`src/rtl/serial_subtractor.sv`:
```
// rtl/serial_subtractor.sv - bit-serial LSB-first subtractor, diff = a - b, one bit per clock
// Optional signed-overflow flag built only when SUB_SIGNED_OVF_EN is defined.
module serial_subtractor #(
  parameter int WIDTH = 8
) (
  input  logic             clk,
  input  logic             resetN,
  input  logic             start,
  input  logic [WIDTH-1:0] a,
  input  logic [WIDTH-1:0] b,
  output logic             busy,
  output logic             done,
  output logic [WIDTH-1:0] diff,
  output logic             bOut,
  output logic             overflow
);

  localparam int CW = $clog2(WIDTH);

  localparam logic [1:0] ST_IDLE = 2'd0;
  localparam logic [1:0] ST_RUN  = 2'd1;
  localparam logic [1:0] ST_DONE = 2'd2;

  logic [1:0]       state;
  logic [CW-1:0]    count;
  logic             borrow;
  logic [WIDTH-1:0] sh_a;
  logic [WIDTH-1:0] sh_b;
  logic [WIDTH-2:0] sh_d;

  logic             x_bit;
  logic             y_bit;
  logic             d_bit;
  logic             br_next;
  logic             accept;
  logic             last_bit;
  logic [WIDTH-1:0] d_vec;

  // One full-subtractor cell, reused for every bit position
  assign x_bit    = sh_a[0];
  assign y_bit    = sh_b[0];
  assign d_bit    = x_bit ^ y_bit ^ borrow;
  assign br_next  = (~x_bit & y_bit) | (~(x_bit ^ y_bit) & borrow);
  assign d_vec    = {d_bit, sh_d};

  assign accept   = start && ((state == ST_IDLE) || (state == ST_DONE));
  assign last_bit = (count == CW'(WIDTH - 1));

  assign busy     = (state == ST_RUN);
  assign done     = (state == ST_DONE);

  always_ff @(posedge clk or negedge resetN) begin
    if (!resetN) begin
      state  <= ST_IDLE;
      count  <= '0;
      borrow <= 1'b0;
      sh_a   <= '0;
      sh_b   <= '0;
      sh_d   <= '0;
      diff   <= '0;
      bOut   <= 1'b0;
    end else if (accept) begin
      state  <= ST_RUN;
      sh_a   <= a;
      sh_b   <= b;
      borrow <= 1'b0;
      count  <= '0;
    end else if (state == ST_RUN) begin
      sh_a   <= sh_a >> 1;
      sh_b   <= sh_b >> 1;
      sh_d   <= d_vec[WIDTH-1:1];
      borrow <= br_next;
      count  <= count + 1'b1;
      if (last_bit) begin
        state <= ST_DONE;
        diff  <= d_vec;
        bOut  <= br_next;
      end
    end else begin
      state <= ST_IDLE;
    end
  end

`ifdef SUB_SIGNED_OVF_EN
  logic a_msb;
  logic b_msb;

  // Signed overflow: operands differ in sign and the result sign differs from the minuend
  always_ff @(posedge clk or negedge resetN) begin
    if (!resetN) begin
      a_msb    <= 1'b0;
      b_msb    <= 1'b0;
      overflow <= 1'b0;
    end else if (accept) begin
      a_msb <= a[WIDTH-1];
      b_msb <= b[WIDTH-1];
    end else if ((state == ST_RUN) && last_bit) begin
      overflow <= (a_msb != b_msb) && (d_bit != a_msb);
    end
  end
`else
  assign overflow = 1'b0;
`endif

endmodule

```
`config.mk`:
```
export PLATFORM = asap7
export DESIGN_NAME = serial_subtractor
export DESIGN_NICKNAME = d
export VERILOG_FILES = /design/src/rtl/serial_subtractor.sv
export SDC_FILE = /design/constraint.sdc
export NUM_CORES = 1
export LEC_CHECK = 0
export BUFFER_PORTS_ARGS = -buffer_cell BUFx2_ASAP7_75t_R
export CORE_MARGIN = 2.5
export CORE_UTILIZATION = 53
export CORNER = TC
export CTS_CLUSTER_SIZE = 24
export DETAILED_ROUTE_END_ITERATION = 16
export PLACE_DENSITY = 0.76
export SYNTH_ARGS = -nofsm -noshare
export SYNTH_HDL_FRONTEND = slang
export SYNTH_SLANG_ARGS = --single-unit
export TNS_END_PERCENT = 1
```
`constraint.sdc`:
```
# times in ps, capacitances in fF
create_clock -name clk -period 600 [get_ports clk]
set_input_delay 30 -clock clk [delete_from_list [all_inputs] [get_ports clk]]
set_output_delay 30 -clock clk [all_outputs]
set_load 2 [all_outputs]
```
# After elaboration in Yosys (flattened, before gate mapping)

Cells that the tools add are included.

Bits in registers: 38
Latch bits: 0
Memory bits (writable): 0
Bits in read-only memories: 0
Input bits: 19
Output and inout port bits: 12
Logic and storage cells: 38
Memories: 0

Add/sub/neg operators: 1
Multiply operators: 0
Divide/modulo/power cells: 0
$lt $le $gt $ge: 0
Equality and inequality tests: 4
Shift-type cells: 0
Muxes and demuxes: 11
Bitwise logic cells: 8
Reduce and logical (&&, ||, !) cells: 6

Operators by type and width:

| operator              | count |
|---|---|
| $mux W8               | 4 |
| $mux W2               | 3 |
| $mux W3               | 2 |
| $add A3 B1 Y3 const B | 1 |
| $eq A3 B3 Y1 const B  | 1 |
| $ne A3 B1 Y1 const B  | 1 |
| $not A1 Y1            | 3 |
| $reduce_and A3 Y1     | 1 |
| $and A1 B1 Y1         | 2 |
| $eq A2 B1 Y1 const B  | 1 |
| $eq A2 B2 Y1 const B  | 1 |
| $logic_not A2 Y1      | 1 |
| $mux W1               | 2 |
| $reduce_and A2 Y1     | 1 |
| $reduce_bool A2 Y1    | 1 |
| $xor A1 B1 Y1         | 2 |
| $logic_and A1 B1 Y1   | 1 |
| $logic_or A1 B1 Y1    | 1 |
| $or A1 B1 Y1          | 1 |

# Logic depth before layout (Yosys ltp)

Gate-level depths: netlist of run 1.

Depth after elaboration: 6
Mapped depth: 5
Depth with buffers taken out: 4

# Least setup slack after synthesis of run 1

Ideal clock, no wire load.

Path kind: register to register
Start: register state[0]
End: register count[1]
Library setup time: 19.4 ps
Arrival time: 187.4 ps
Data required time: 580.6 ps
Setup slack: 393.2 ps
Stages on the path, launching flop included: 5
Buffers on the path: 1
Clock period less this slack: 206.8 ps
Path through: DFFASRHQNx1 > INVx1 > BUFx3 > AO31x2 > OA31x2

Longest elaborated chain between the ends: 4
Elaborated cells on any way between the ends: 7
Classes of those cells: eq/ne (2); mux (1); reduce/logical (4)

Ends and longest elaborated chain:

| item                                                    | line | text |
|---|---|---|
| start: declaration                                      | 24   | `logic [1:0] state;` |
| start signal: assignment                                | 54   | `state <= ST_IDLE;` |
| start signal: assignment                                | 63   | `state <= ST_RUN;` |
| start signal: assignment                                | 75   | `state <= ST_DONE;` |
| $eq A2 B2 Y1 / $logic_not A2 Y1 (equally long branches) | 46   | `assign accept = start && ((state == ST_IDLE) \|\| (state == ST_DONE));` |
| $logic_or A1 B1 Y1                                      | 46   |  |
| $logic_and A1 B1 Y1                                     | 46   |  |
| $mux W3 / $reduce_bool A2 Y1 (equally long branches)    | n/a  |  |
| end signal: assignment                                  | 73   | `count <= count + 1'b1;` |
| end: declaration                                        | 25   | `logic [CW-1:0] count;` |

Parallel ways exist; a longest one is shown, timed or not.
A chain may end at the register's enable or synchronous reset.

# Worst setup path in the final report of run 1

Start: register state[0]
End: output port busy

Longest elaborated chain between the ends: 1

Ends and longest elaborated chain:

| item             | line | text |
|---|---|---|
| $eq A2 B1 Y1     | 49   | `assign busy = (state == ST_RUN);` |
| end: declaration | 11   | `output logic busy,` |

No other way between the ends.

==> results.sh, run 1 <==
export IMPL_status="complete, no violations"
export IMPL_grt_first_pass_wirelength_um=884
export IMPL_die_width_um=12.5
export IMPL_max_stage_delay_ps=66
export IMPL_tightestPinTransition_ps=164
export IMPL_skew_ps=4.11
export IMPL_post_place_ws_ps=318
export IMPL_grt_overflow=0
export IMPL_critPathCaptureType="output pin"
export IMPL_syn_inst=193
export IMPL_min_period_ps=306
export IMPL_drc=0
export IMPL_fin_nets=289
export IMPL_cp_top_family="buffers and inverters"
export IMPL_fmax_mhz=3270
export IMPL_cp_required_ps=570
export IMPL_slew_viol_final=0
export IMPL_netlist_area_um2=29.6
export IMPL_setup_viol=0
export IMPL_first_iter_violations=73
export IMPL_grt_max_degree=39
export IMPL_ir_drop_mv=2.33
export IMPL_drv_cap=0
export IMPL_crit_path_cell_trace="INVx1, BUFx3, NAND2x2, INVx3, BUFx2"
export IMPL_io_pins=31
export IMPL_relSlewSlack_pct=48.9
export IMPL_final_util_pct=68.8
export IMPL_clockBufferDepth=2
export IMPL_crit_buf_inv=4
export IMPL_ff_latch_area_um2=14.4
export IMPL_cp_slowest_cell="DFFASRHQNx1"
export IMPL_synth_top_area_share_pct=48.6
export IMPL_cts_buffers=5
export IMPL_port_buffers=29
export IMPL_synth_seq_area_share_pct=48.6
export IMPL_worst_slack_ps=294
export IMPL_setup_tns_ps=0
export IMPL_cts_root_buf="BUFx2"
export IMPL_firstDrtPassIters=2
export IMPL_layout_commonest_cell="BUFx2"
export IMPL_cp_startpoint="state[0]"
export IMPL_power_density_mw_per_mm2=11300
export IMPL_fp_dieH_um=12.5
export IMPL_cts_max_level=2
export IMPL_mostFrequentLayoutCells="48 x BUFx2, 38 x DFFASRHQNx1, 38 x TIEHIx1"
export IMPL_critPathMaxFanout=31
export IMPL_wl_per_cell_um=1.73
export IMPL_clock_sinks=38
export IMPL_fillers=287
export IMPL_synthTopCellsByArea="DFFASRHQNx1 49%, AO31x2 11%, AND3x1 6.8%"
export IMPL_synth_top_cell_by_area="DFFASRHQNx1"
export IMPL_num_rows=26
export IMPL_clk_pin_slew_ps=33
export IMPL_start_util_pct=57.1
export IMPL_insertion_delay_ps=52
export IMPL_routabilityCongestion=0.530
export IMPL_finalHoldViolCount=0
export IMPL_grt_total_usage_pct=4.41
export IMPL_vias_per_cell=6.30
export IMPL_cts_setup_buffers=0
export IMPL_core_area_um2=51.9
export IMPL_syn_area_per_cell_um2=0.154
export IMPL_area_growth_pct=20.6
export IMPL_drive_gt1_share_pct=28.3
export IMPL_vias=2022
export IMPL_synth_seq_cells=38
export IMPL_cts_tree="built"
export IMPL_crit_type="flop to output pin"
export IMPL_grt_pass1_vias=1834
export IMPL_hold_path_class="input pin to async pin"
export IMPL_rsz0062_at_grt="no"
export IMPL_r2r_start="state[1]"
export IMPL_wl_um=556
export IMPL_leakagePower_nw=21.4
export IMPL_yosys_warnings=1
export IMPL_multi_input_area_um2=12.3
export IMPL_ant_nets=0
export IMPL_startpoint_type="flop"
export IMPL_fin_crit_sh_pct=51.0
export IMPL_dieArea_um2=156
export IMPL_worstPathArrival_ps=276
export IMPL_antennaDiodeCount=0
export IMPL_dpl_hpwl_um=381
export IMPL_ys_types=29
## state kept, by name (all words and copies together), names as in the netlist
register / count
diff: 8
borrow: 1
sh_b: 8
sh_d: 7
sh_a: 8
count: 3
state: 2
bOut: 1
## cell type report
type / count / share of cell area (%)
Timing Repair Buffer: 47 / 9.75
Multi-Input combinational cell: 103 / 34.3
Clock buffer: 7 / 2.16
Sequential cell: 38 / 40.3
Tie cell: 39 / 4.77
Inverter: 35 / 4.49
Tap cell: 52 / 4.24
## worst reg2reg max path, stage by stage, from the launching register on
cell and delay [ps]:
DFFASRHQNx1 60, BUFx3 54, INVx4 36, OR5x1 89
AO21x2 46
## logic make-up after synthesis
logic type,share of synthesized area [%]
AO/OA/AOI/OAI,24.6
flip-flops,48.6
adder cells (fa/ha/maj),0.689
buffers and inverters,9.74
other,0.295
AND/OR/NAND/NOR,16.0
## worst paths after layout
check | endpoint | slack [ps] | cells after the start
worst max-delay path | busy | 294 | 5
worst min-delay path | sh_d[3] | 3 | 1
worst max register to register | diff[7] | 314 | 4
worst min register to register | sh_d[0] | 56 | 1
max in group asynchronous | sh_a[3] | 562 | 1
min in group clk | sh_a[0] | 8 | 3
## Yosys cell counts
master / instances
INVx3: 1
AND2x2: 1
AO32x1: 2
AOI21x1: 14
OAI21x1: 1
OR5x1: 1
NOR3x1: 1
FAx1: 1
NOR2x1: 1
AND4x1: 9
DFFASRHQNx1: 38
OA21x2: 1
NAND2x2: 1
TIELOx1: 1
BUFx3: 3
AO21x1: 14
INVx1: 33
OA31x2: 1
OA211x2: 1
AO221x1: 2
AND3x1: 23
AO31x2: 14
INVx4: 1
BUFx2: 10
BUFx6f: 2
OR3x1: 12
AO21x2: 1
TIEHIx1: 1
NAND2x1: 2
## metrics by stage
step | instance area (um^2) | instances | hold slack [ps] | power, mW
final | 35.8 | 321 | 2.62 | 0.403
after global placement | 34.0 | 300 | 58.0 | 0.357
after detailed placement | 34.0 | 300 | 58.0 | 0.359
after global routing | 35.8 | 321 | 2.61 | 0.419
after floorplan | 31.3 | 230 | 8.84 | 0.333
after CTS | 35.6 | 319 | 0.109 | 0.405
## timing repair
| action | in CTS | in global routing |
|---|---|---|
| hold buffers | 12 | 2 |
| hold endpoints to repair | 12 | 2 |
| gates resized for setup | 0 | 0 |
## layer usage
metal  share of wire (%)  global-route usage, %  wire, um
M2                    35                   8.88       193
M3                    47                   8.44       264
M4                   9.0                   1.95        50
M5                   8.5                   2.37        47
M6                     0                      0         0
M7                     0                      0         0
## report_power, final
| part | switching [mW] | internal, mW | leakage [nW] |
|---|---|---|---|
| logic | 0.106 | 0.0973 | 13.6 |
| registers | 0.0242 | 0.130 | 6.80 |
| clock network | 0.0240 | 0.0224 | 0.955 |
Note: power is estimated with default switching activity, not from simulation.
==> run 2, diff against run 1 <==
- clock period: 600 -> 290 ps (I/O delays scaled with it)
==> run 2 against run 1 <==
  * Largest power group unchanged
  * Global-route usage increased by 0.19 points
  * Clock power grew 83%
  * Clock skew increased by 1.4 ps
==> results.sh, run 2 (synthesis gave the netlist of run 1 again) <==
export IMPL_dieArea_um2=156
export IMPL_timing_hold_ws_ps=0.903
export IMPL_grt_max_degree=39
export IMPL_finalPower_uw=840
export IMPL_m2_length_um=195
export IMPL_routabilityCongestion=0.546
export IMPL_drive_gt1_share_pct=33.0
export IMPL_status="complete, no violations"
export IMPL_rsz0062_at_grt="no"
export IMPL_clk_pin_slew_ps=37
export IMPL_port_buffers=29
export IMPL_clock_sinks=38
export IMPL_critPathMaxFanout=33
export IMPL_top_regs="diff x8, sh_a x8, sh_b x8"
export IMPL_layout_commonest_cell="BUFx2"
export IMPL_grt_overflow=0
export IMPL_finalHoldViolCount=0
export IMPL_worstPathArrival_ps=254
export IMPL_tightestPinTransition_ps=166
export IMPL_fp_dieH_um=12.5
export IMPL_min_period_ps=268
export IMPL_fin_crit_sh_pct=92.4
export IMPL_core_area_um2=51.9
export IMPL_cts_tree="built"
export IMPL_drv_cap=0
export IMPL_antennaDiodeCount=0
export IMPL_relSlewSlack_pct=48.0
export IMPL_crit_buf_inv=3
export IMPL_power_density_mw_per_mm2=22700
export IMPL_drc=0
export IMPL_ir_drop_mv=5.90
export IMPL_cp_required_ps=276
export IMPL_mostFrequentLayoutCells="63 x BUFx2, 38 x DFFASRHQNx1, 38 x TIEHIx1"
export IMPL_skew_ps=5.50
export IMPL_fillers=272
export IMPL_leakagePower_nw=22.7
export IMPL_start_util_pct=57.1
export IMPL_final_area_um2=37.1
export IMPL_r2r_slack_ps=42
export IMPL_vias_per_cell=6.16
export IMPL_crit_path_cell_trace="BUFx3, NAND2x2, INVx3, BUFx2"
export IMPL_fin_nets=307
export IMPL_cp_slowest_cell="DFFASRHQNx1"
export IMPL_first_iter_violations=100
export IMPL_startpoint_type="flop"
export IMPL_cts_buffers=5
export IMPL_final_util_pct=71.4
export IMPL_ant_nets=0
export IMPL_firstDrtPassIters=4
export IMPL_fmax_mhz=3730
export IMPL_die_width_um=12.5
export IMPL_crit_type="flop to output pin"
export IMPL_wl_um=570
export IMPL_dpl_hpwl_um=403
export IMPL_max_stage_delay_ps=78
export IMPL_clockBufferDepth=2
export IMPL_area_growth_pct=25.1
export IMPL_insertion_delay_ps=53
export IMPL_cp_top_family="buffers and inverters"
export IMPL_critPathCaptureType="output pin"
export IMPL_grt_first_pass_wirelength_um=933
export IMPL_setup_tns_ps=0
export IMPL_place_area_um2=34.2
export IMPL_setup_viol=0
export IMPL_io_pins=31
export IMPL_cts_max_level=2
export IMPL_vias=2095
export IMPL_wl_m3_um=279
export IMPL_cts_root_buf="BUFx2"
export IMPL_slew_viol_final=0
export IMPL_m4_length_um=50
export IMPL_grt_pass1_vias=1990
export IMPL_wl_per_cell_um=1.68
export IMPL_grt_total_usage_pct=4.60
export IMPL_hold_path_class="input pin to async pin"
export IMPL_num_rows=26
==> run 2: cell count changes in the layout (fill, tap and decap cells not counted) <==
cell,delta
BUFx10,-2
BUFx2,+15
BUFx3,+2
BUFx6f,+1
BUFx8,+1
INVx3,+2
==> run 2: per-stage QoR <==
stage | std cells | setup WS (ps)
6_report | 340 | 22.0
5_1_grt | 340 | 13.7
4_1_cts | 340 | 25.0
3_5_place_dp | 302 | 56.4
3_3_place_gp | 302 | 62.3
2_1_floorplan | 230 | 83.2
==> run 2: power by group <==
group          total (mW)  switching, mW  internal, mW  leakage [nW]
clock network      0.0849         0.0529        0.0320         0.733
registers           0.321         0.0525         0.268          6.80
logic               0.434          0.222         0.212          15.1
total               0.840          0.327         0.513          22.7
==> run 2: layout make-up <==
type	count	area, um^2	area share [%]
tap	52	1.52	4.09
multi-input combinational	103	12.3	33.1
clock inverter	2	0.146	0.393
sequential	38	14.4	38.9
timing repair buffer	65	4.90	13.2
tie	39	1.71	4.60
clock buffer	6	0.539	1.45
inverter	35	1.60	4.33
==> run 2: path summary, 6_finish.rpt <==
check	start	end	depth (start not counted)
worst max register to register	state[1]	sh_b[7]	4
worst min register to register	diff[2]	diff[2]	1
worst max-delay path	state[1]	busy	4
max in group asynchronous	resetN	sh_a[2]	2
min in group clk	a[5]	sh_a[5]	4
worst min-delay path	resetN	sh_d[3]	2
==> run 2: repair_timing <==
item | in CTS | in global routing
hold buffers | 29 | 0
endpoints found under the hold margin | 54 | 0
setup buffers | 1 | 0
resized for setup | 0 | 0
setup endpoints to repair | 1 | 0
==> run 2: metal layers <==
metal  global-route usage [%]  part of all wire (%)  vias up
M4                       1.59                   8.8       29
M5                       2.26                   7.9        0
M2                       9.58                    34     1155
M3                       9.01                    49      106
M7                          0                     0        -
M6                          0                     0        0
M1                          -                     -      805
==> run 2: worst reg2reg max path, delay by kind of cell, from the launching register on <==
family	cells	stage delay, ps
AOI/OAI and AO/OA	1	31
buffers and inverters	2	87
DFF	1	78
and+or+nand+nor	1	35
==> run 3, diff against run 2 <==
- clock period: 290 -> 275 ps (I/O delays scaled with it)
==> run 3 against run 2 <==
  * The run now ends with hold timing unresolved
  * Non-clock buffer count up 1
  * Largest cell class unchanged
  * Power up 7.2%
  * Design area up 0.63%
  * Global-route usage about the same
  * Clock-buffer cell count up 2
  * Critical path depth unchanged
  * Via count up 1.3%
==> results.sh, run 3 (synthesis gave the netlist of run 1 again) <==
export IMPL_status="finished, violations left"
export IMPL_violations="hold timing"
export IMPL_crit_type="flop to output pin"
export IMPL_crit_path_cell_trace="BUFx4f, NAND2x2, INVx3, BUFx2"
export IMPL_ff2ff_path_depth=4
export IMPL_worstPathArrival_ps=246
export IMPL_cts_buffers=5
export IMPL_rsz0062_at_grt="no"
export IMPL_cp_required_ps=261
export IMPL_grt_first_pass_wirelength_um=918
export IMPL_layout_commonest_cell="BUFx2"
export IMPL_core_area_um2=51.9
export IMPL_relSlewSlack_pct=45.9
export IMPL_cts_root_buf="BUFx2"
export IMPL_dieArea_um2=156
export IMPL_clock_sinks=38
export IMPL_io_pins=31
export IMPL_ir_drop_mv=5.07
export IMPL_critPathMaxFanout=33
export IMPL_leakagePower_nw=23.0
export IMPL_grt_overflow=0
export IMPL_antennaDiodeCount=0
export IMPL_drive_gt1_share_pct=33.2
export IMPL_clk_pin_slew_ps=34
export IMPL_drv_cap=0
export IMPL_r2r_slack_ps=35
export IMPL_finalPower_uw=901
export IMPL_grt_max_degree=39
export IMPL_cts_tree="built"
export IMPL_first_iter_violations=92
export IMPL_grt_pass1_vias=1916
export IMPL_fmax_mhz=3850
export IMPL_slew_viol_final=0
export IMPL_skew_ps=4.61
export IMPL_mostFrequentLayoutCells="65 x BUFx2, 38 x DFFASRHQNx1, 38 x TIEHIx1"
export IMPL_cts_max_level=2
export IMPL_r2r_start="state[1]"
export IMPL_power_density_mw_per_mm2=24100
export IMPL_hold_path_class="input pin to async pin"
export IMPL_vias_per_cell=6.23
export IMPL_grt_total_usage_pct=4.55
export IMPL_wl_per_cell_um=1.67
export IMPL_startpoint_type="flop"
export IMPL_drc=0
export IMPL_max_stage_delay_ps=79
export IMPL_setup_tns_ps=0
export IMPL_final_area_um2=37.3
export IMPL_timing_rr_end="sh_b[7]"
export IMPL_fp_dieH_um=12.5
export IMPL_die_width_um=12.5
export IMPL_tightestPinTransition_ps=173
export IMPL_dpl_hpwl_um=405
export IMPL_fin_nets=308
export IMPL_place_area_um2=34.2
export IMPL_fin_crit_sh_pct=94.4
export IMPL_setup_viol=0
export IMPL_port_buffers=29
export IMPL_start_util_pct=57.1
export IMPL_ant_nets=0
export IMPL_area_growth_pct=25.9
export IMPL_wl_um=571
export IMPL_routabilityCongestion=0.550
export IMPL_num_rows=26
export IMPL_vias=2123
export IMPL_insertion_delay_ps=53
export IMPL_cp_slowest_cell="DFFASRHQNx1"
export IMPL_finalHoldViolCount=2
export IMPL_min_period_ps=260
export IMPL_top_regs="diff x8, sh_a x8, sh_b x8"
export IMPL_critPathCaptureType="output pin"
export IMPL_timing_hold_ws_ps=-1.96
export IMPL_clockBufferDepth=2
export IMPL_firstDrtPassIters=4
run 3: layout make-up:
type | count | area (um^2)
multi-input combinational | 103 | 12.3
tap | 52 | 1.52
timing repair buffer | 66 | 5.00
clock buffer | 8 | 0.816
tie | 39 | 1.71
inverter | 35 | 1.60
fill | 266 | 14.6
sequential | 38 | 14.4
run 3: how the worst max path moves through the flow:
stage | startpoint | to | slack (ps) | depth (start not counted)
finish | state[1] | busy | 15 | 4
global placement | state[1] | diff[7] | 47 | 3
global route | state[1] | busy | 5 | 4
floorplan | state[0] | count[1] | 68 | 4
CTS | state[1] | busy | 13 | 4
detailed placement | state[1] | sh_a[2] | 45 | 4
run 3: report_power, final:
group,switching (mW),total [mW],internal (mW),leakage [nW]
sequential,0.0551,0.338,0.283,6.80
clock,0.0522,0.102,0.0493,0.955
combinational,0.236,0.461,0.225,15.3
run 3: critical path, delay by kind of cell (launching register included):
kind,cells,cell delay (ps)
DFF,1,79
and+or+nand+nor,1,26
buffers and inverters,3,78
run 3: timing repair:
item,in CTS,in global routing
endpoints found under the hold margin,54,3
hold buffers,27,3
resized for setup,0,2
setup buffers,1,0
pin swaps,1,0
setup endpoints to repair,1,1
run 3: per-stage QoR:
stage	hold WS (ps)	worst slack (ps)	cells	utilization, %
6_report	-1.96	15.4	341	71.8
5_1_grt	0.289	5.36	341	71.8
4_1_cts	0.00384	12.8	338	71.4
3_5_place_dp	42.7	44.5	302	65.8
3_3_place_gp	41.9	47.1	302	65.8
2_1_floorplan	-7.41	68.2	230	-
run 3: layer usage:
layer  routed length, um  vias up  global-route usage (%)
M6                     0        0                       0
M1                     -      807                       -
M7                     0        -                       0
M2                   199     1163                    9.28
M3                   280      121                    9.05
M4                    52       32                    1.82
M5                    38        0                    2.05
